[config.mk]
export PLATFORM = ihp-sg13g2
export DESIGN_NAME = bus_master_ctrl
export DESIGN_NICKNAME = d
export VERILOG_FILES = /design/src/rtl/bus_pkg.sv /design/src/rtl/bus_master_ctrl.sv
export SDC_FILE = /design/constraint.sdc
export NUM_CORES = 1
export LEC_CHECK = 0
export ABC_CLOCK_PERIOD_IN_PS = 1200
export BUFFER_PORTS_ARGS = -buffer_cell sg13g2_buf_1
export CORE_ASPECT_RATIO = 1.5
export CORE_UTILIZATION = 35
export CTS_CLUSTER_DIAMETER = 200
export CTS_CLUSTER_SIZE = 7
export DETAILED_ROUTE_END_ITERATION = 10
export GPL_TIMING_DRIVEN = 0
export PLACE_DENSITY = 0.67
export SYNTH_ARGS = -nofsm -noshare
export SYNTH_HDL_FRONTEND = slang
export SYNTH_SLANG_ARGS = --single-unit
[constraint.sdc]
create_clock -name clk -period 1.2 [get_ports clk]
set_clock_uncertainty 0.15 [all_clocks]
set_input_delay 0.18 -clock clk [delete_from_list [all_inputs] [get_ports clk]]
set_output_delay 0.18 -clock clk [all_outputs]
set_load 0.05 [all_outputs]
[src/rtl/bus_pkg.sv]
// Shared definitions for the per-master bus request controller: FSM state
// encoding and default bus geometry.
package bus_pkg;

  localparam int AW_DEF = 8;   // bus address width
  localparam int DW_DEF = 32;  // bus data width
  localparam int LW_DEF = 4;   // burst-length field width

  typedef enum logic [1:0] {
    ST_IDLE = 2'd0,
    ST_REQ  = 2'd1,
    ST_XFER = 2'd2,
    ST_DONE = 2'd3
  } state_t;

endpackage

[src/rtl/bus_master_ctrl.sv]
// Per-master bus request controller. Accepts a burst command from the local
// core, requests the bus from the arbiter, issues one beat per granted cycle
// with an incrementing (wrapping) address, returns read data, and stalls in
// place whenever grant is withdrawn mid-burst.
module bus_master_ctrl
  import bus_pkg::*;
#(
  parameter int AW = AW_DEF,
  parameter int DW = DW_DEF,
  parameter int LW = LW_DEF
) (
  input  logic          clk,
  input  logic          reset_n,
  input  logic          start,
  input  logic          cmd_wr,
  input  logic [AW-1:0] cmd_addr,
  input  logic [LW-1:0] cmd_len,
  input  logic [DW-1:0] wdata_in,
  output logic          wdata_ack,
  input  logic          grant,
  output logic          req,
  output logic          bus_en,
  output logic          bus_wr,
  output logic [AW-1:0] bus_addr,
  output logic [DW-1:0] bus_wdata,
  input  logic [DW-1:0] bus_rdata,
  output logic          rd_valid,
  output logic [DW-1:0] rd_data,
  output logic          busy,
  output logic          done
);

  state_t        state_q;
  logic          wr_q;
  logic [AW-1:0] addr_q;
  logic [LW-1:0] cnt_q;
  logic          req_r;
  logic          busy_r;
  logic          done_r;
  logic          rd_valid_r;
  logic [DW-1:0] rd_hold_r;
  logic          beat_s;
  logic          wr_beat_s;

  // Burst FSM; req/busy/done are registered alongside the state so they are
  // glitch-free decodes of the state register.
  always_ff @(posedge clk or negedge reset_n) begin
    if (!reset_n) begin
      state_q <= ST_IDLE;
      wr_q    <= 1'b0;
      addr_q  <= '0;
      cnt_q   <= '0;
      req_r   <= 1'b0;
      busy_r  <= 1'b0;
      done_r  <= 1'b0;
    end else begin
      case (state_q)
        ST_IDLE: begin
          if (start) begin
            busy_r <= 1'b1;
            if (cmd_len != '0) begin
              wr_q    <= cmd_wr;
              addr_q  <= cmd_addr;
              cnt_q   <= cmd_len;
              req_r   <= 1'b1;
              state_q <= ST_REQ;
            end else begin
              // Null command completes without ever touching the arbiter.
              done_r  <= 1'b1;
              state_q <= ST_DONE;
            end
          end else begin
            state_q <= ST_IDLE;
          end
        end
        ST_REQ: begin
          if (grant) begin
            state_q <= ST_XFER;
          end else begin
            state_q <= ST_REQ;
          end
        end
        ST_XFER: begin
          if (grant) begin
            addr_q <= addr_q + AW'(1);
            cnt_q  <= cnt_q - LW'(1);
            if (cnt_q == LW'(1)) begin
              req_r   <= 1'b0;
              done_r  <= 1'b1;
              state_q <= ST_DONE;
            end else begin
              state_q <= ST_XFER;
            end
          end else begin
            // Grant withdrawn: hold address and count, keep requesting.
            state_q <= ST_XFER;
          end
        end
        ST_DONE: begin
          done_r  <= 1'b0;
          busy_r  <= 1'b0;
          req_r   <= 1'b0;
          state_q <= ST_IDLE;
        end
        default: begin
          req_r   <= 1'b0;
          busy_r  <= 1'b0;
          done_r  <= 1'b0;
          state_q <= ST_IDLE;
        end
      endcase
    end
  end

  // Beat qualification: a default or stale grant never drives the bus
  // unless this master is actually transferring.
  always_comb begin
    beat_s    = (state_q == ST_XFER) && grant;
    wr_beat_s = beat_s && wr_q;
  end

  // Bus drive; everything is zero when idle so masters can be OR-muxed.
  always_comb begin
    bus_en    = beat_s;
    bus_wr    = wr_beat_s;
    wdata_ack = wr_beat_s;
    if (beat_s) begin
      bus_addr = addr_q;
    end else begin
      bus_addr = '0;
    end
    if (wr_beat_s) begin
      bus_wdata = wdata_in;
    end else begin
      bus_wdata = '0;
    end
  end

  // Read return: slave data arrives the cycle after a read beat.
  always_ff @(posedge clk or negedge reset_n) begin
    if (!reset_n) begin
      rd_valid_r <= 1'b0;
      rd_hold_r  <= '0;
    end else begin
      rd_valid_r <= beat_s && !wr_q;
      if (rd_valid_r) begin
        rd_hold_r <= bus_rdata;
      end else begin
        rd_hold_r <= rd_hold_r;
      end
    end
  end

  // Present live slave data in the valid cycle, last captured word otherwise.
  always_comb begin
    rd_valid = rd_valid_r;
    if (rd_valid_r) begin
      rd_data = bus_rdata;
    end else begin
      rd_data = rd_hold_r;
    end
  end

  // Registered status outputs.
  always_comb begin
    req  = req_r;
    busy = busy_r;
    done = done_r;
  end

endmodule

[ihp-sg13g2_excerpts/config.mk]
# Some lines of ihp-sg13g2/config.mk
# A value set with ?= is a default, which the design's own settings replace.
export DONT_USE_CELLS += \
sg13g2_lgcp_1 \
sg13g2_sighold \
sg13g2_slgcp_1 \
sg13g2_dfrbp_2
export MIN_ROUTING_LAYER    ?= Metal2
export MAX_ROUTING_LAYER    ?= Metal5
[ihp-sg13g2_excerpts/tech.lef]
# Some lines of ihp-sg13g2/lef/sg13g2_tech.lef
LAYER Metal1
  TYPE ROUTING ;
  DIRECTION HORIZONTAL ;
  PITCH 0.42 ;
  WIDTH 0.16 ;
END Metal1
LAYER Metal2
  TYPE ROUTING ;
  DIRECTION VERTICAL ;
  PITCH 0.48 ;
  WIDTH 0.20 ;
END Metal2
LAYER Metal3
  TYPE ROUTING ;
  DIRECTION HORIZONTAL ;
  PITCH 0.42 ;
  WIDTH 0.20 ;
END Metal3
LAYER Metal4
  TYPE ROUTING ;
  DIRECTION VERTICAL ;
  PITCH 0.48 ;
  WIDTH 0.20 ;
END Metal4
LAYER Metal5
  TYPE ROUTING ;
  DIRECTION HORIZONTAL ;
  PITCH 0.42 ;
  WIDTH 0.20 ;
END Metal5
# Some lines of ihp-sg13g2/lef/sg13g2_stdcell.lef
SITE CoreSite
  CLASS CORE ;
  SIZE 0.48 BY 3.78 ;
END CoreSite
[ihp-sg13g2_excerpts/setRC.tcl]
# Some lines of ihp-sg13g2/setRC.tcl
# Resistance in kohm and capacitance in pF, per um of wire. Final timing uses extracted values instead.
set_layer_rc -layer Metal2 -resistance 2.53519E-03 -capacitance 1.69121E-04
set_layer_rc -layer Metal3 -resistance 1.54329E-03 -capacitance 1.82832E-04
set_layer_rc -layer Metal4 -resistance 6.31424E-04 -capacitance 1.66454E-04
set_layer_rc -layer Metal5 -resistance 6.84051E-04 -capacitance 8.57431E-05
set_wire_rc -signal -resistance 2.07259E-03 -capacitance 1.73072E-04
set_wire_rc -clock -resistance 2.48603E-03 -capacitance 1.44812E-04
[ihp-sg13g2_excerpts/cells.lib]
/* Parts of the Liberty data used for synthesis and timing (excerpt, values as in the source). It
   holds, for a selection of cell families, the type with the most instances after synthesis (run
   1). Some cells of the worst setup path after layout (run 1) are included. Some of that path's
   arcs have their delay table, in full. The other tables are samples, cut to their first index
   points. Everything else is left out. */
/* ihp-sg13g2/lib/sg13g2_stdcell_typ_1p20V_25C.lib */
library (sg13g2_stdcell_typ_1p20V_25C) {
  delay_model : table_lookup;
  capacitive_load_unit (1,pf);
  leakage_power_unit : "1pW";
  time_unit : "1ns";
  voltage_unit : "1V";
  input_threshold_pct_fall : 50;
  input_threshold_pct_rise : 50;
  nom_temperature : 25;
  nom_voltage : 1.2;
  output_threshold_pct_fall : 50;
  output_threshold_pct_rise : 50;
  slew_lower_threshold_pct_fall : 20;
  slew_lower_threshold_pct_rise : 20;
  slew_upper_threshold_pct_fall : 80;
  slew_upper_threshold_pct_rise : 80;
  operating_conditions (sg13g2_stdcell_typ_1p20V_25C) {
    process : 1;
    temperature : 25;
    voltage : 1.2;
  }
  lu_table_template (TIMING_DELAY_7x7ds1) {
    variable_1 : input_net_transition;
    variable_2 : total_output_net_capacitance;
  }
  power_lut_template (passive_POWER_7x1ds1) {
    variable_1 : input_transition_time;
  }
  cell (sg13g2_and2_1) {
    area : 9.072;
    cell_leakage_power : 137.61;
    pin (X) {
      direction : "output";
      function : "(A*B)";
    }
    pin (A) {
      direction : "input";
      capacitance : 0.00254256;
    }
    pin (B) {
      direction : "input";
      capacitance : 0.00253612;
    }
  }
  cell (sg13g2_buf_16) {
    area : 45.36;
    pin (X) {
      direction : "output";
      function : "A";
      timing () {
        related_pin : "A";
        timing_sense : positive_unate;
        timing_type : combinational;
        cell_rise (TIMING_DELAY_7x7ds1) {
          index_1 ("0.0186, 0.0966, 0.174, 0.3294, 0.6408, 1.263, 2.5074");
          index_2 ("0.001, 0.3744, 0.624, 1.0368, 1.728, 2.88, 4.8");
          values ( \
            "0.0559696, 0.129942, 0.174003, 0.246122, 0.366899, 0.567565, 0.901839", \
            "0.09361, 0.168776, 0.212744, 0.284899, 0.405533, 0.606663, 0.940961", \
            "0.118026, 0.195208, 0.238981, 0.311206, 0.431669, 0.632459, 0.966917", \
            "0.153532, 0.234971, 0.278392, 0.350112, 0.470125, 0.670778, 1.00496", \
            "0.20233, 0.294003, 0.336776, 0.408536, 0.527923, 0.72739, 1.06152", \
            "0.267844, 0.375442, 0.419163, 0.490642, 0.60992, 0.808407, 1.14129", \
            "0.357741, 0.487835, 0.534002, 0.609052, 0.728364, 0.926306, 1.25873" \
          );
        }
      }
    }
    pin (A) {
      direction : "input";
      capacitance : 0.0170499;
    }
  }
  cell (sg13g2_dfrbpq_1) {
    area : 48.9888;
    cell_leakage_power : 510.516;
    pin (Q) {
      direction : "output";
      function : "IQ";
    }
    pin (CLK) {
      direction : "input";
      capacitance : 0.00276968;
      internal_power () {
        rise_power (passive_POWER_7x1ds1) {
          index_1 ("0.0186, 0.0966, 0.174");
          values ( \
            "0.0110468, 0.0106605, 0.0106869" \
          );
        }
      }
    }
    pin (D) {
      direction : "input";
      capacitance : 0.00141962;
    }
    pin (RESET_B) {
      direction : "input";
      capacitance : 0.00508666;
    }
    ff (IQ,IQN) {
      clear : "RESET_B'";
      clocked_on : "CLK";
      next_state : "D";
    }
  }
  cell (sg13g2_inv_4) {
    area : 10.8864;
    pin (Y) {
      direction : "output";
      function : "!(A)";
      timing () {
        related_pin : "A";
        timing_sense : negative_unate;
        timing_type : combinational;
        cell_rise (TIMING_DELAY_7x7ds1) {
          index_1 ("0.0186, 0.0966, 0.174, 0.3294, 0.6408, 1.263, 2.5074");
          index_2 ("0.001, 0.0936, 0.156, 0.2592, 0.432, 0.72, 1.2");
          values ( \
            "0.01671, 0.0844096, 0.127816, 0.19952, 0.319393, 0.519524, 0.852236", \
            "0.031066, 0.126824, 0.17191, 0.243966, 0.363921, 0.563875, 0.897199", \
            "0.0379709, 0.16034, 0.210845, 0.285806, 0.406411, 0.6062, 0.939507", \
            "0.0459545, 0.212193, 0.275806, 0.363018, 0.491678, 0.694287, 1.02737", \
            "0.0547583, 0.287164, 0.373185, 0.487323, 0.642389, 0.864387, 1.20605", \
            "0.0626853, 0.384039, 0.507319, 0.662527, 0.868879, 1.14411, 1.53181", \
            "0.0663318, 0.503964, 0.678712, 0.903827, 1.19042, 1.56368, 2.05668" \
          );
        }
      }
    }
    pin (A) {
      direction : "input";
      capacitance : 0.0112211;
    }
  }
  cell (sg13g2_mux2_1) {
    area : 18.144;
    cell_leakage_power : 246.339;
    pin (X) {
      direction : "output";
      function : "(!S*A0)+(S*A1)";
    }
    pin (A0) {
      direction : "input";
      capacitance : 0.00278055;
    }
    pin (A1) {
      direction : "input";
      capacitance : 0.00288461;
    }
    pin (S) {
      direction : "input";
      capacitance : 0.00505031;
    }
  }
  cell (sg13g2_nor2b_2) {
    area : 12.7008;
    pin (Y) {
      direction : "output";
      function : "!(A+!B_N)";
      timing () {
        related_pin : "B_N";
        timing_sense : positive_unate;
        timing_type : combinational;
        cell_rise (TIMING_DELAY_7x7ds1) {
          index_1 ("0.0186, 0.0966, 0.174, 0.3294, 0.6408, 1.263, 2.5074");
          index_2 ("0.001, 0.0468, 0.078, 0.1296, 0.216, 0.36, 0.6");
          values ( \
            "0.0785573, 0.213982, 0.30378, 0.452294, 0.700361, 1.11411, 1.80351", \
            "0.116584, 0.252127, 0.34221, 0.490906, 0.739416, 1.15316, 1.84362", \
            "0.14183, 0.278166, 0.368214, 0.51686, 0.765546, 1.17908, 1.86885", \
            "0.178896, 0.316831, 0.406917, 0.555457, 0.803968, 1.21797, 1.90772", \
            "0.230183, 0.372619, 0.462722, 0.611102, 0.859727, 1.27363, 1.96328", \
            "0.299348, 0.451771, 0.541562, 0.690273, 0.938432, 1.35275, 2.04218", \
            "0.39223, 0.563752, 0.653312, 0.801278, 1.05065, 1.46385, 2.15312" \
          );
        }
      }
    }
    pin (A) {
      direction : "input";
      capacitance : 0.00567165;
    }
    pin (B_N) {
      direction : "input";
      capacitance : 0.00268047;
    }
  }
}
==> Word level (Yosys, flattened, before mapping) <==
Index checks and enable logic that the tools add are counted.
{ "op_classes": {"addsub": 2, "n_eq_ne": 9, "reduce_logical": 14, "muxes": 29} }
{ "ops": {"columns": ["op", "count"], "rows": [
  ["32-bit 2-to-1 mux", 2],
  ["8-bit 2-to-1 mux", 4],
  ["8-bit case mux with 2 select lines", 1],
  ["4-bit 2-to-1 mux", 3],
  ["1-bit 2-to-1 mux", 10],
  ["2-bit != test, second input constant", 5],
  ["5-bit AND reduction", 2],
  ["8-bit by 1-bit adder with 8-bit output, second input constant", 1],
  ["2-bit 2-to-1 mux", 4],
  ["2-bit case mux with 4 select lines", 1],
  ["4-bit case mux with 2 select lines", 1],
  ["1-bit case mux with 3 select lines", 2],
  ["2-bit equality test, second input constant", 2],
  ["4-bit by 1-bit equality test with 1-bit output, second input constant", 1],
  ["4-bit AND reduction", 1],
  ["2-bit nonzero test", 2],
  ["4-bit nonzero test", 1],
  ["4-bit by 1-bit subtractor with 4-bit output, second input constant", 1],
  ["1-bit logical AND", 3],
  ["3-bit AND reduction", 1],
  ["3-bit nonzero test", 1],
  ["2-bit by 1-bit equality test with 1-bit output, second input constant", 1],
  ["2-bit zero test", 1],
  ["1-bit case mux with 2 select lines", 1],
  ["other kinds (2)", 2]
]} }
{ "word_totals": {"word_cells": 63, "ff_bits": 51, "output_inout_bits": 79, "inputBits": 81} }

==> Longest topological paths before layout <==
Gate-level depths: netlist (run 1).
{ "logic_depth": {"depth_word": 4, "depth_mapped": 8, "ltp_nobuf": 5} }

==> Worst setup path before layout (run 1) <==
No wires, ideal clock.
{ "synth_timing": {"path_type": "register -> output", "from": "register state_q[1]", "to": "output port bus_wdata[22]", "stages_incl_launch_ff": 9, "t_required_ps": 870, "n_path_buf": 3, "path_slack_ps": -212, "t_arrival_ps": 1082, "path_cell_list": "dfrbpq_1 -> buf_8 -> nor2b_2 -> nand2_2 -> inv_2 -> and2_1 -> buf_4 -> buf_8 -> and2_1"} }
{ "synth_between": {"elab_chain_cells": 4} }
{ "synth_lines": {"columns": ["item", "line", "rtl"], "rows": [
  ["start: declaration", "bus_master_ctrl.sv:33", "state_t state_q;"],
  ["start signal: assignment", "bus_master_ctrl.sv:49", "state_q <= ST_IDLE;"],
  ["start signal: assignment", "bus_master_ctrl.sv:66", "state_q <= ST_REQ;"],
  ["start signal: assignment", "bus_master_ctrl.sv:70", "state_q <= ST_DONE;"],
  ["2-bit equality test", "bus_master_ctrl.sv:118", "beat_s = (state_q == ST_XFER) && grant;"],
  ["1-bit logical AND", "bus_master_ctrl.sv:118", null],
  ["1-bit logical AND", "bus_master_ctrl.sv:119", "wr_beat_s = beat_s && wr_q;"],
  ["via bus_wr", "bus_master_ctrl.sv:23", "output logic bus_wr,"],
  ["32-bit 2-to-1 mux", "bus_master_ctrl.sv:132", "if (wr_beat_s) begin"],
  ["end: declaration", "bus_master_ctrl.sv:25", "output logic [DW-1:0] bus_wdata,"]
]} }
The timed path passes the listed nets, and every way through them passes these cells.

==> Worst setup path after layout (run 1) <==
{ "layout_timing": {"from": "register state_q[1]", "to": "output port bus_wdata[22]"} }
{ "layout_between": {"elab_chain_cells": 4} }
{ "layout_lines": {"columns": ["item", "line"], "rows": [
  ["2-bit equality test", "bus_master_ctrl.sv:118"],
  ["1-bit logical AND", "bus_master_ctrl.sv:118"],
  ["1-bit logical AND", "bus_master_ctrl.sv:119"],
  ["32-bit 2-to-1 mux", "bus_master_ctrl.sv:132"]
]} }
Every way passes these cells.

==> Use of the excerpt's cells after synthesis (run 1) <==
{ "synth_cells_by_type": {"columns": ["lib_cell", "count", "total_area_um2"], "rows": [
  ["dfrbpq_1", 51, 2498.4],
  ["and2_1", 35, 317.5],
  ["mux2_1", 34, 616.9],
  ["nor2b_2", 1, 12.7],
  ["other types (25)", 128, 1204.4],
  ["total", 249, 4649.9]
]} }

==> Worst setup path after layout (run 1), arc by arc <==
With extracted wires. A load is pins plus wire; the timer also models wire resistance, so a delay can differ from the table's value at that load.
{ "layout_launch": {"path_type": "register -> output", "launch_clock_arrival_ns": 0.2315} }
{ "layout_arcs": {"columns": ["lib_cell", "pins", "edge_in_out", "wire_delay_in_ns", "input_transition_ns", "load_pF", "arc_delay_ns"], "rows": [
  ["dfrbpq_2", "CLK->Q", "rise->rise", 0.0000, 0.0556, 0.0128, 0.2038],
  ["nor2b_2", "B_N->Y", "rise->rise", 0.0002, 0.0396, 0.0097, 0.1144],
  ["nand2_2", "A->Y", "rise->fall", 0.0000, 0.0605, 0.0175, 0.0791],
  ["inv_4", "A->Y", "fall->rise", 0.0002, 0.0683, 0.0155, 0.0392],
  ["and2_1", "A->X", "rise->rise", 0.0004, 0.0311, 0.0090, 0.0961],
  ["buf_8", "A->X", "rise->rise", 0.0000, 0.0487, 0.0670, 0.0960],
  ["buf_16", "A->X", "rise->rise", 0.0005, 0.0458, 0.0298, 0.0748],
  ["buf_16", "A->X", "rise->rise", 0.0003, 0.0224, 0.0507, 0.0676],
  ["and2_2", "A->X", "rise->rise", 0.0004, 0.0260, 0.0115, 0.1034],
  ["buf_8", "A->X", "rise->rise", 0.0001, 0.0410, 0.0555, 0.0876]
]} }
{ "layout_capture": {"t_arrival_ns": 1.1965, "t_required_ns": 0.8700, "path_slack_ns": -0.3265} }

==> results_dict.tcl, run 1 <==
set metrics [dict create \
    leakagePower_nw 363 \
    well_tap_count 0 \
    critPathCaptureType "primary output" \
    synth_fp_nets 330 \
    n_antenna_cell 0 \
    die_y_um 176 \
    drive_above_1_share_pct 40.5 \
    synth-seq-cells 51 \
    cpMaxStageDelayCell "dfrbpq_2" \
    postRouteAntennaNets 0 \
    drc 0 \
    floorplan.rows 36 \
    wl_um 16300 \
    final_nets 597 \
    hpwlAfterDp_um 10400 \
    dr.pass1.iters 4 \
    grt_pass1_vias 2801 \
    max_cap_violations 0 \
    synth_mux_area_share_pct 13.3 \
    vias_per_cell 5.66 \
    coreArea_um2 12700 \
    layout_common_cells "buf_1, buf_8, dfrbpq_1, and2_2, mux2_2" \
    fin_ws_ns -0.327 \
    grt_max_degree 9 \
    timing.final.crit_share_pct 127 \
    root_buffer "buf_4" \
    powerDensity_nw_per_um2 1340 \
    final_common_cell "buf_1" \
    critPathMaxFanout 8 \
    io_buffers 159 \
    rsz0062_at_grt "yes" \
    syn_avg_cell_area_um2 18.7 \
    route.vias.total 2949 \
    synth_comb_area_leader "simple AND/OR/NAND/NOR gates" \
    grt-ovfl-total 0 \
    clkSlewWorstSetupHoldPaths_ns 0.06 \
    crit_arrival_ns 1.20 \
    clkLatencyLatePin_ns 0.23 \
    synthToLayoutAreaGrowth_pct 92.9 \
    place_congestion 0.510 \
    path_class "flip-flop to primary output" \
    slew_violations 0 \
    yosysSeqAreaShare_pct 53.7 \
    cts_inserted_buffers 9 \
    pin_count 160 \
    synth_area_um2 4650 \
    final_hold_viol_count 0 \
    grt_pass1_wl_um 22000 \
    synthSimpleGateAreaFrac_pct 16.7 \
    fin_util_pct 70.4 \
    fp.dieW_um 129 \
    yosysWarnings 1 \
    holdWs_ns 0.0302 \
    drv_fanout 0 \
    htreeDepth 3 \
    worst-path-buf-inv 5 \
    start_kind "flip-flop" \
    finalSetupViolCount 77 \
    run_status "finished, violations left" \
    worst_pin_slew_ns 0.244 \
    path_cells "nor2b_2, nand2_2, inv_4, and2_1, buf_8, buf_16, buf_16, and2_2, buf_8" \
    slowest_delay_ns 0.20 \
    slew-limit-headroom_pct 90.3 \
    grt_antenna_before_repair 0 \
    first_iter_violations 202 \
    violations "negative setup slack" \
    start_util_pct 36.5 \
    fillers 525 \
    wl_per_cell_um 31.4 \
    dieArea_um2 22700 \
    synth_cells 249 \
    cts_tree "done" \
    clock_sink_count 51 \
    post-place-ws_ns -0.690 \
    hold_class "primary input to flip-flop" \
    fmax_mhz 655 \
    synth_compound_gate_area_share_pct 10.4 \
    irDropWorstVdd_mv 17.4 \
    required_ns 0.87 \
    cts_max_path_buffers 2 \
    synthXorXnorAreaFrac_pct 0 \
    period_minus_slack_ns 1.53 \
    synthDistinctLibCells 29 \
    worst_path_dominant_cell_family "simple AND/OR/NAND/NOR gates" \
    grt_use_total_pct 9.02 \
]
## cells by family after synthesis
kind of cell,Yosys count
AND/OR/NAND/NOR,85
flip-flops,51
AO/OA/AOI/OAI,48
multiplexers,34
buffers and inverters,31
## flip-flops by register name (all words and copies together), names as in the netlist
name and count:
rd_hold_r 32, done 1, req 1, wr_q 1
cnt_q 4, addr_q 8, rd_valid 1, state_q 2
busy 1
## report_power, final
part           total, mW  switching (mW)  internal [mW]
Sequential          3.74           0.295           3.45
Combinational       7.61            3.56           4.06
Clock              0.701           0.392          0.308
## synthesized netlist by cell type
cell type / number / share of area [%]
dfrbpq_1: 51 / 54
and2_1: 35 / 6.8
mux2_1: 34 / 13
o21ai_1: 26 / 5.1
inv_1: 15 / 1.8
nor2_1: 12 / 1.9
a22oi_1: 10 / 2.3
nand2_1: 9 / 1.4
buf_1: 8 / 1.2
nand2b_1: 7 / 1.4
a21o_1: 5 / 1.4
a21oi_1: 5 / 0.98
nand3_1: 5 / 0.98
buf_8: 4 / 2.0
nand4_1: 3 / 0.70
nor3_1: 3 / 0.59
or2_1: 3 / 0.59
a221oi_1: 2 / 0.62
buf_2: 2 / 0.39
and3_1: 1 / 0.27
and4_1: 1 / 0.31
buf_4: 1 / 0.31
inv_2: 1 / 0.16
nand2_2: 1 / 0.23
nor2b_2: 1 / 0.27
nor3_2: 1 / 0.35
nor4_1: 1 / 0.23
nor4_2: 1 / 0.47
or3_1: 1 / 0.27
## stage by stage
stage	total power [mW]	std cells	setup TNS, ns	area, µm²
detailed placement	7.99	430	-35.80	6130
finish	12.1	521	-14.59	8970
floorplan	6.94	249	-3.78	4820
global placement	7.84	408	-45.14	5970
global route	12.5	521	-20.66	8970
CTS	11.4	492	-20.19	8570
## layout make-up
type                            instances  area, µm²  area share, %
Buffer                                 12        421           4.69
Clock buffer                           11        145           1.62
Clock inverter                          5       27.2          0.303
Inverter                               16       92.5           1.03
Multi-Input combinational cell        167       2040           22.7
Sequential cell                        51       2500           27.9
Timing Repair Buffer                  259       3740           41.7
## worst paths after layout
| path | from | end | slack [ns] | cells past startpoint |
|---|---|---|---|---|
| worst max-delay path | state_q[1] | bus_wdata[22] | -0.33 | 9 |
| worst min-delay path | cmd_addr[1] | addr_q[1] | 0.03 | 3 |
| worst max register to register | rd_valid | rd_hold_r[6] | -0.13 | 10 |
| worst min register to register | wr_q | rd_valid | 0.13 | 1 |
| max in group asynchronous | reset_n | rd_hold_r[13] | 0.14 | 4 |
| min in group asynchronous | reset_n | rd_hold_r[8] | 0.18 | 2 |
## layer usage
metal / vias to the layer above / GRT usage [%] / wire length (µm)
Metal5: - / 0 / 0
Metal4: 0 / 0.441 / 915
Metal3: 117 / 10.8 / 5640
Metal2: 1392 / 26.5 / 9780
Metal1: 1440 / - / -
## tightest hold or removal path: stages
cell and delay (ns):
buf_1 0.05, o21ai_1 0.09, a22oi_1 0.06
## what timing repair did
| action | in CTS | in global routing |
|---|---|---|
| setup buffers | 55 | 41 |
| pin swaps | 7 | 12 |
| cloned | 0 | 0 |
| gates resized for setup | 301 | 27 |
| hold endpoints to repair | 1 | 0 |
| endpoints found under the setup margin | 94 | 89 |
| hold buffers | 1 | 0 |
No activity file was read; power rests on OpenSTA's default activity.
==> run 2, diff against run 1 <==
--- a/config.mk
+++ b/config.mk
@@ -8,6 +8,7 @@
 export ABC_CLOCK_PERIOD_IN_PS = 1200
 export BUFFER_PORTS_ARGS = -buffer_cell sg13g2_buf_1
 export CORE_ASPECT_RATIO = 1.5
+export CORE_MARGIN = 20
 export CORE_UTILIZATION = 35
 export CTS_CLUSTER_DIAMETER = 200
 export CTS_CLUSTER_SIZE = 7
@@ -17,3 +18,4 @@
 export SYNTH_ARGS = -nofsm -noshare
 export SYNTH_HDL_FRONTEND = slang
 export SYNTH_SLANG_ARGS = --single-unit
+export TNS_END_PERCENT = 20
==> run 2 against run 1 <==
Against the previous run:
- the flow still finishes with violations (negative setup slack)
- setup slack lost 0.010 ns
- final cell count is 8.3% lower
- sequential share of layout area rose by 1.6 points
- critical path depth is the same
- combinational power down 12%
- die area is 6.8% higher
- fmax down 0.66%
- non-clock buffer count down 41
- sequential cell count did not move
- routed wire length fell by 3.9%
- clock-buffer cell count is 2 lower
- total power is 7.9% lower
- critical path type unchanged
- largest cell class unchanged
==> results_dict.tcl, run 2 (synthesis results as in run 1) <==
set metrics [dict create \
    run_status "finished, violations left" \
    violations "negative setup slack" \
    place_congestion 0.620 \
    coreArea_um2 12700 \
    endpoint "bus_wdata[9]" \
    fin_ws_ns -0.337 \
    reg2reg_setup_slack_ns -0.06 \
    vias_per_cell 5.64 \
    reg2reg_to "addr_q[5]" \
    first_iter_violations 201 \
    regMostFlops "rd_hold_r" \
    io_buffers 159 \
    wl_um 15700 \
    drc 0 \
    n_antenna_cell 0 \
    irDropWorstVdd_mv 8.57 \
    clkSlewWorstSetupHoldPaths_ns 0.05 \
    seq_area_um2 2500 \
    slew-limit-headroom_pct 90.1 \
    startpoint "state_q[1]" \
    wl_metal4_um 286 \
    drv_fanout 0 \
    floorplan.rows 36 \
    slew_violations 0 \
    cts_max_path_buffers 2 \
    critPathMaxFanout 8 \
    grt_use_total_pct 8.25 \
    clkLatencyLatePin_ns 0.24 \
    hold_class "primary input to flip-flop" \
    grt_pass1_wl_um 21500 \
    well_tap_count 0 \
    pin_count 160 \
    required_ns 0.87 \
    fmax_mhz 651 \
    final_nets 556 \
    hpwlAfterDp_um 10900 \
    reg_top3 "rd_hold_r: 32 flops, addr_q: 8 flops, cnt_q: 4 flops" \
    final_common_cell "buf_1" \
    dr.pass1.iters 4 \
    synthToLayoutAreaGrowth_pct 82.4 \
    dieArea_um2 24300 \
    postRouteAntennaNets 0 \
    post-place-ws_ns -0.737 \
    critPathCaptureType "primary output" \
    layout_common_cells "buf_1, buf_8, dfrbpq_1, and2_2, mux2_2" \
    stdcell_count 478 \
    die_y_um 181 \
    rsz0062_at_grt "yes" \
    grt_max_degree 9 \
    path_class "flip-flop to primary output" \
    design_area_um2 8480 \
    grt_pass1_vias 2673 \
    max_cap_violations 0 \
    grt_antenna_before_repair 0 \
    rr_worst_depth 6 \
    worst_pin_slew_ns 0.247 \
    r2r-start "state_q[0]" \
    period_minus_slack_ns 1.54 \
    largest_reg_flops 32 \
    grt-ovfl-total 0 \
    clock_sink_count 51 \
    route.vias.total 2695 \
    final_hold_viol_count 0 \
    powerDensity_nw_per_um2 1310 \
    dp.cells 429 \
    dr_wl_metal3_um 5630 \
    multi_input_area_um2 2010 \
    start_kind "flip-flop" \
    place_area_um2 6100 \
    fillers 567 \
    leakagePower_nw 382 \
    cts_inserted_buffers 9 \
    wl_metal2_um 9790 \
    root_buffer "buf_4" \
    finalSetupViolCount 82 \
    start_util_pct 36.5 \
    cts_tree "done" \
    finalSetupTns_ns -15.16 \
    timing.final.crit_share_pct 128 \
    crit_arrival_ns 1.21 \
    drive_above_1_share_pct 39.5 \
    fp.dieW_um 134 \
    wl_per_cell_um 32.9 \
    htreeDepth 3 \
]
run 2: final cells by class:
cell class	instances	share of cell area, %
multi-input combinational	167	23.7
timing repair buffer	216	39.4
clock buffer	9	1.54
buffer	14	4.41
inverter	16	1.09
clock inverter	5	0.321
sequential	51	29.5
run 2: critical path, stage by stage, from the launching register on:
cell and delay, ns:
dfrbpq_2 0.19, nor2b_2 0.11, nand2_2 0.08, inv_4 0.05
and2_1 0.10, buf_8 0.09, buf_16 0.07, buf_16 0.06
and2_2 0.11, buf_8 0.09
run 2: worst min path at each step:
| stage | startpoint | depth (start not counted) | to | slack [ns] |
|---|---|---|---|---|
| finish | cmd_addr[5] | 3 | addr_q[5] | 0.01 |
| detailed placement | wr_q | 1 | rd_valid | 0.12 |
| global placement | wr_q | 1 | rd_valid | 0.11 |
| global route | bus_rdata[18] | 2 | rd_hold_r[18] | 0.004 |
| CTS | bus_rdata[10] | 2 | rd_hold_r[10] | 0.0007 |
| floorplan | wr_q | 1 | rd_valid | 0.09 |
run 2: layer usage:
layer | global-route usage (%) | share of wire [%]
Metal5 | 0 | 0
Metal4 | 0.0951 | 1.8
Metal3 | 10.5 | 36
Metal2 | 24.0 | 62
run 2: report_power, final:
group          internal, mW  switching, mW  total [mW]
Clock                 0.289          0.390       0.680
Sequential             3.45          0.266        3.71
Combinational          3.42           3.29        6.71
Total                  7.16           3.95        11.1
run 2: through the flow:
step | util (%) | total power, mW | hold WS (ns)
2_1_floorplan | - | 6.91 | 0.0932
3_3_place_gp | 46.7 | 7.86 | 0.115
3_5_place_dp | 47.9 | 8.01 | 0.116
4_1_cts | 61.8 | 9.97 | 0.000698
5_1_grt | 66.6 | 11.5 | 0.00387
6_report | 66.6 | 11.1 | 0.0144
run 2: repair_timing:
action                                  4_1_cts  5_1_grt
hold buffers                                 24        0
endpoints found under the hold margin        24        0
pin swaps                                     8       11
setup buffers                                10        3
gates resized for setup                     237       65
endpoints found under the setup margin       90       89
==> run 3, diff against run 2 <==
==> constraint.sdc (replaced) <==
create_clock -name clk -period 1.2 [get_ports clk]
set_clock_uncertainty 0.15 [all_clocks]
set_input_delay 0.24 -clock clk [delete_from_list [all_inputs] [get_ports clk]]
set_output_delay 0.24 -clock clk [all_outputs]
set_load 0.05 [all_outputs]
==> run 3 against run 2 <==
Against the previous run:
- the flow still finishes with violations (negative setup slack)
- sequential cell count did not move
- combinational power fell by 0.6%
- register-to-register slack got worse by 0.06 ns
- die area did not move
==> results_dict.tcl, run 3 (synthesis results as in run 1) <==
set metrics [dict create \
    run_status "finished, violations left" \
    violations "negative setup slack" \
    fmax_mhz 625 \
    leakagePower_nw 394 \
    reg2reg_to "cnt_q[2]" \
    period_minus_slack_ns 1.60 \
    timing.final.crit_share_pct 133 \
    cts_inserted_buffers 9 \
    path_class "flip-flop to primary output" \
    startpoint "state_q[1]" \
    worstHoldEndpoint "wr_q" \
    final_hold_viol_count 0 \
    well_tap_count 0 \
    place_area_um2 6100 \
    finalSetupViolCount 85 \
    regMostFlops "rd_hold_r" \
    irDropWorstVdd_mv 8.37 \
    start_kind "flip-flop" \
    top_layer_used "Metal4" \
    fin_ws_ns -0.400 \
    p_seq_share_pct 33.6 \
    dieArea_um2 24300 \
    wl_metal2_um 8880 \
    n_antenna_cell 0 \
    grt-ovfl-total 0 \
    cts_hold_buf 0 \
    place_congestion 0.620 \
    final_common_cell "buf_1" \
    swShare_pct 35.2 \
    clkLatencyLatePin_ns 0.24 \
    whs_path_depth 2 \
    floorplan.rows 36 \
    critPathCaptureType "primary output" \
    wl_metal4_um 353 \
    hold_class "primary input to flip-flop" \
    start_util_pct 36.5 \
    post-place-ws_ns -0.797 \
    root_buffer "buf_4" \
    max_cap_violations 0 \
    drv_fanout 0 \
    grt_max_degree 9 \
    clkSlewWorstSetupHoldPaths_ns 0.05 \
    worst_pin_slew_ns 0.248 \
    powerDensity_nw_per_um2 1360 \
    r2r-start "state_q[1]" \
    clock_sink_count 51 \
    io_buffers 159 \
    power_frac_comb_pct 60.3 \
    htreeDepth 3 \
    dr_wl_metal3_um 5520 \
    first_iter_violations 211 \
    die_y_um 181 \
    postRouteAntennaNets 0 \
    grt_pass1_wl_um 20600 \
    layout_common_cells "buf_1, buf_8, dfrbpq_1, and2_2, mux2_2" \
    switching_power_mw 3.89 \
    required_ns 0.81 \
    cts_max_path_buffers 2 \
    power_frac_clock_pct 6.1 \
    hp-start "cmd_wr" \
    crit_arrival_ns 1.21 \
    dr.pass1.iters 4 \
    grt_antenna_before_repair 0 \
    critPathMaxFanout 8 \
    drc 0 \
    slew_violations 0 \
    grt_pass1_vias 2578 \
    fp.dieW_um 134 \
    holdWs_ns 0.0361 \
    route.vias.total 2596 \
    reg_top3 "rd_hold_r: 32 flops, addr_q: 8 flops, cnt_q: 4 flops" \
    largest_reg_flops 32 \
    fillers 592 \
    rr_worst_depth 11 \
    reg2reg_setup_slack_ns -0.12 \
    wl_per_cell_um 32.4 \
    cts_tree "done" \
    internal_power_mw 7.16 \
    rsz0062_at_grt "yes" \
    slew-limit-headroom_pct 90.1 \
    hpwlAfterDp_um 10900 \
    final_nets 533 \
    grt_use_total_pct 7.91 \
    drive_above_1_share_pct 41.8 \
    design_area_um2 8130 \
    synthToLayoutAreaGrowth_pct 74.8 \
    multi_input_area_um2 2020 \
    coreArea_um2 12700 \
    vias_per_cell 5.71 \
    pin_count 160 \
    wl_um 14800 \
    seq_area_um2 2500 \
]
run 3: cell types whose count changed in the layout (fill, tap and decap cells not counted), sizes merged:
cell         change
buf              +1
dlygate4sd3     -24
run 3: area by class of cell:
type / count / share of cell area, %
Timing Repair Buffer: 193 / 36.7
Sequential cell: 51 / 30.8
Clock inverter: 5 / 0.335
Buffer: 14 / 4.60
Clock buffer: 9 / 1.61
Inverter: 16 / 1.14
Multi-Input combinational cell: 167 / 24.8
run 3: metal layers:
metal   track usage (%)  vias to the layer above
Metal3             10.2                       76
Metal5                0                        -
Metal1                -                     1307
Metal4           0.0951                        0
Metal2             22.8                     1213
run 3: worst max-delay path, cell delays in order, from the launching register on:
cell	delay (ns)
dfrbpq_2	0.19
nor2b_2	0.11
nand2_2	0.08
inv_4	0.05
and2_1	0.10
buf_8	0.09
buf_16	0.07
buf_16	0.06
and2_2	0.11
buf_8	0.09
run 3: worst max path at each step:
stage / endpoint / cells after the start
CTS: bus_wdata[21] / 10
global placement: rd_hold_r[28] / 1
global route: bus_wdata[9] / 9
detailed placement: bus_wdata[14] / 11
finish: bus_wdata[8] / 9
floorplan: bus_wdata[22] / 8
run 3: power groups by stage:
stage	combinational, mW	clock, mW	sequential [mW]
after detailed placement	4.29	0	3.72
final	6.67	0.674	3.71
after CTS	5.62	0.687	3.69
after global routing	6.97	0.755	3.76
after floorplan	3.19	0	3.73
after global placement	4.15	0	3.70
run 3: stage by stage:
| stage | cells | utilization (%) | power (mW) | TNS [ns] |
|---|---|---|---|---|
| final | 455 | 63.8 | 11.1 | -19.67 |
| after global routing | 455 | 63.8 | 11.5 | -25.29 |
| after detailed placement | 429 | 47.9 | 8.01 | -41.70 |
| after floorplan | 249 | - | 6.91 | -14.17 |
| after CTS | 453 | 59.0 | 10.0 | -26.60 |
| after global placement | 408 | 46.7 | 7.86 | -57.61 |
run 3: repair_timing:
item                                    in CTS  in global routing
setup buffers                               11                  3
resized for setup                          240                 63
pin swaps                                    8                  8
endpoints found under the setup margin      90                 89
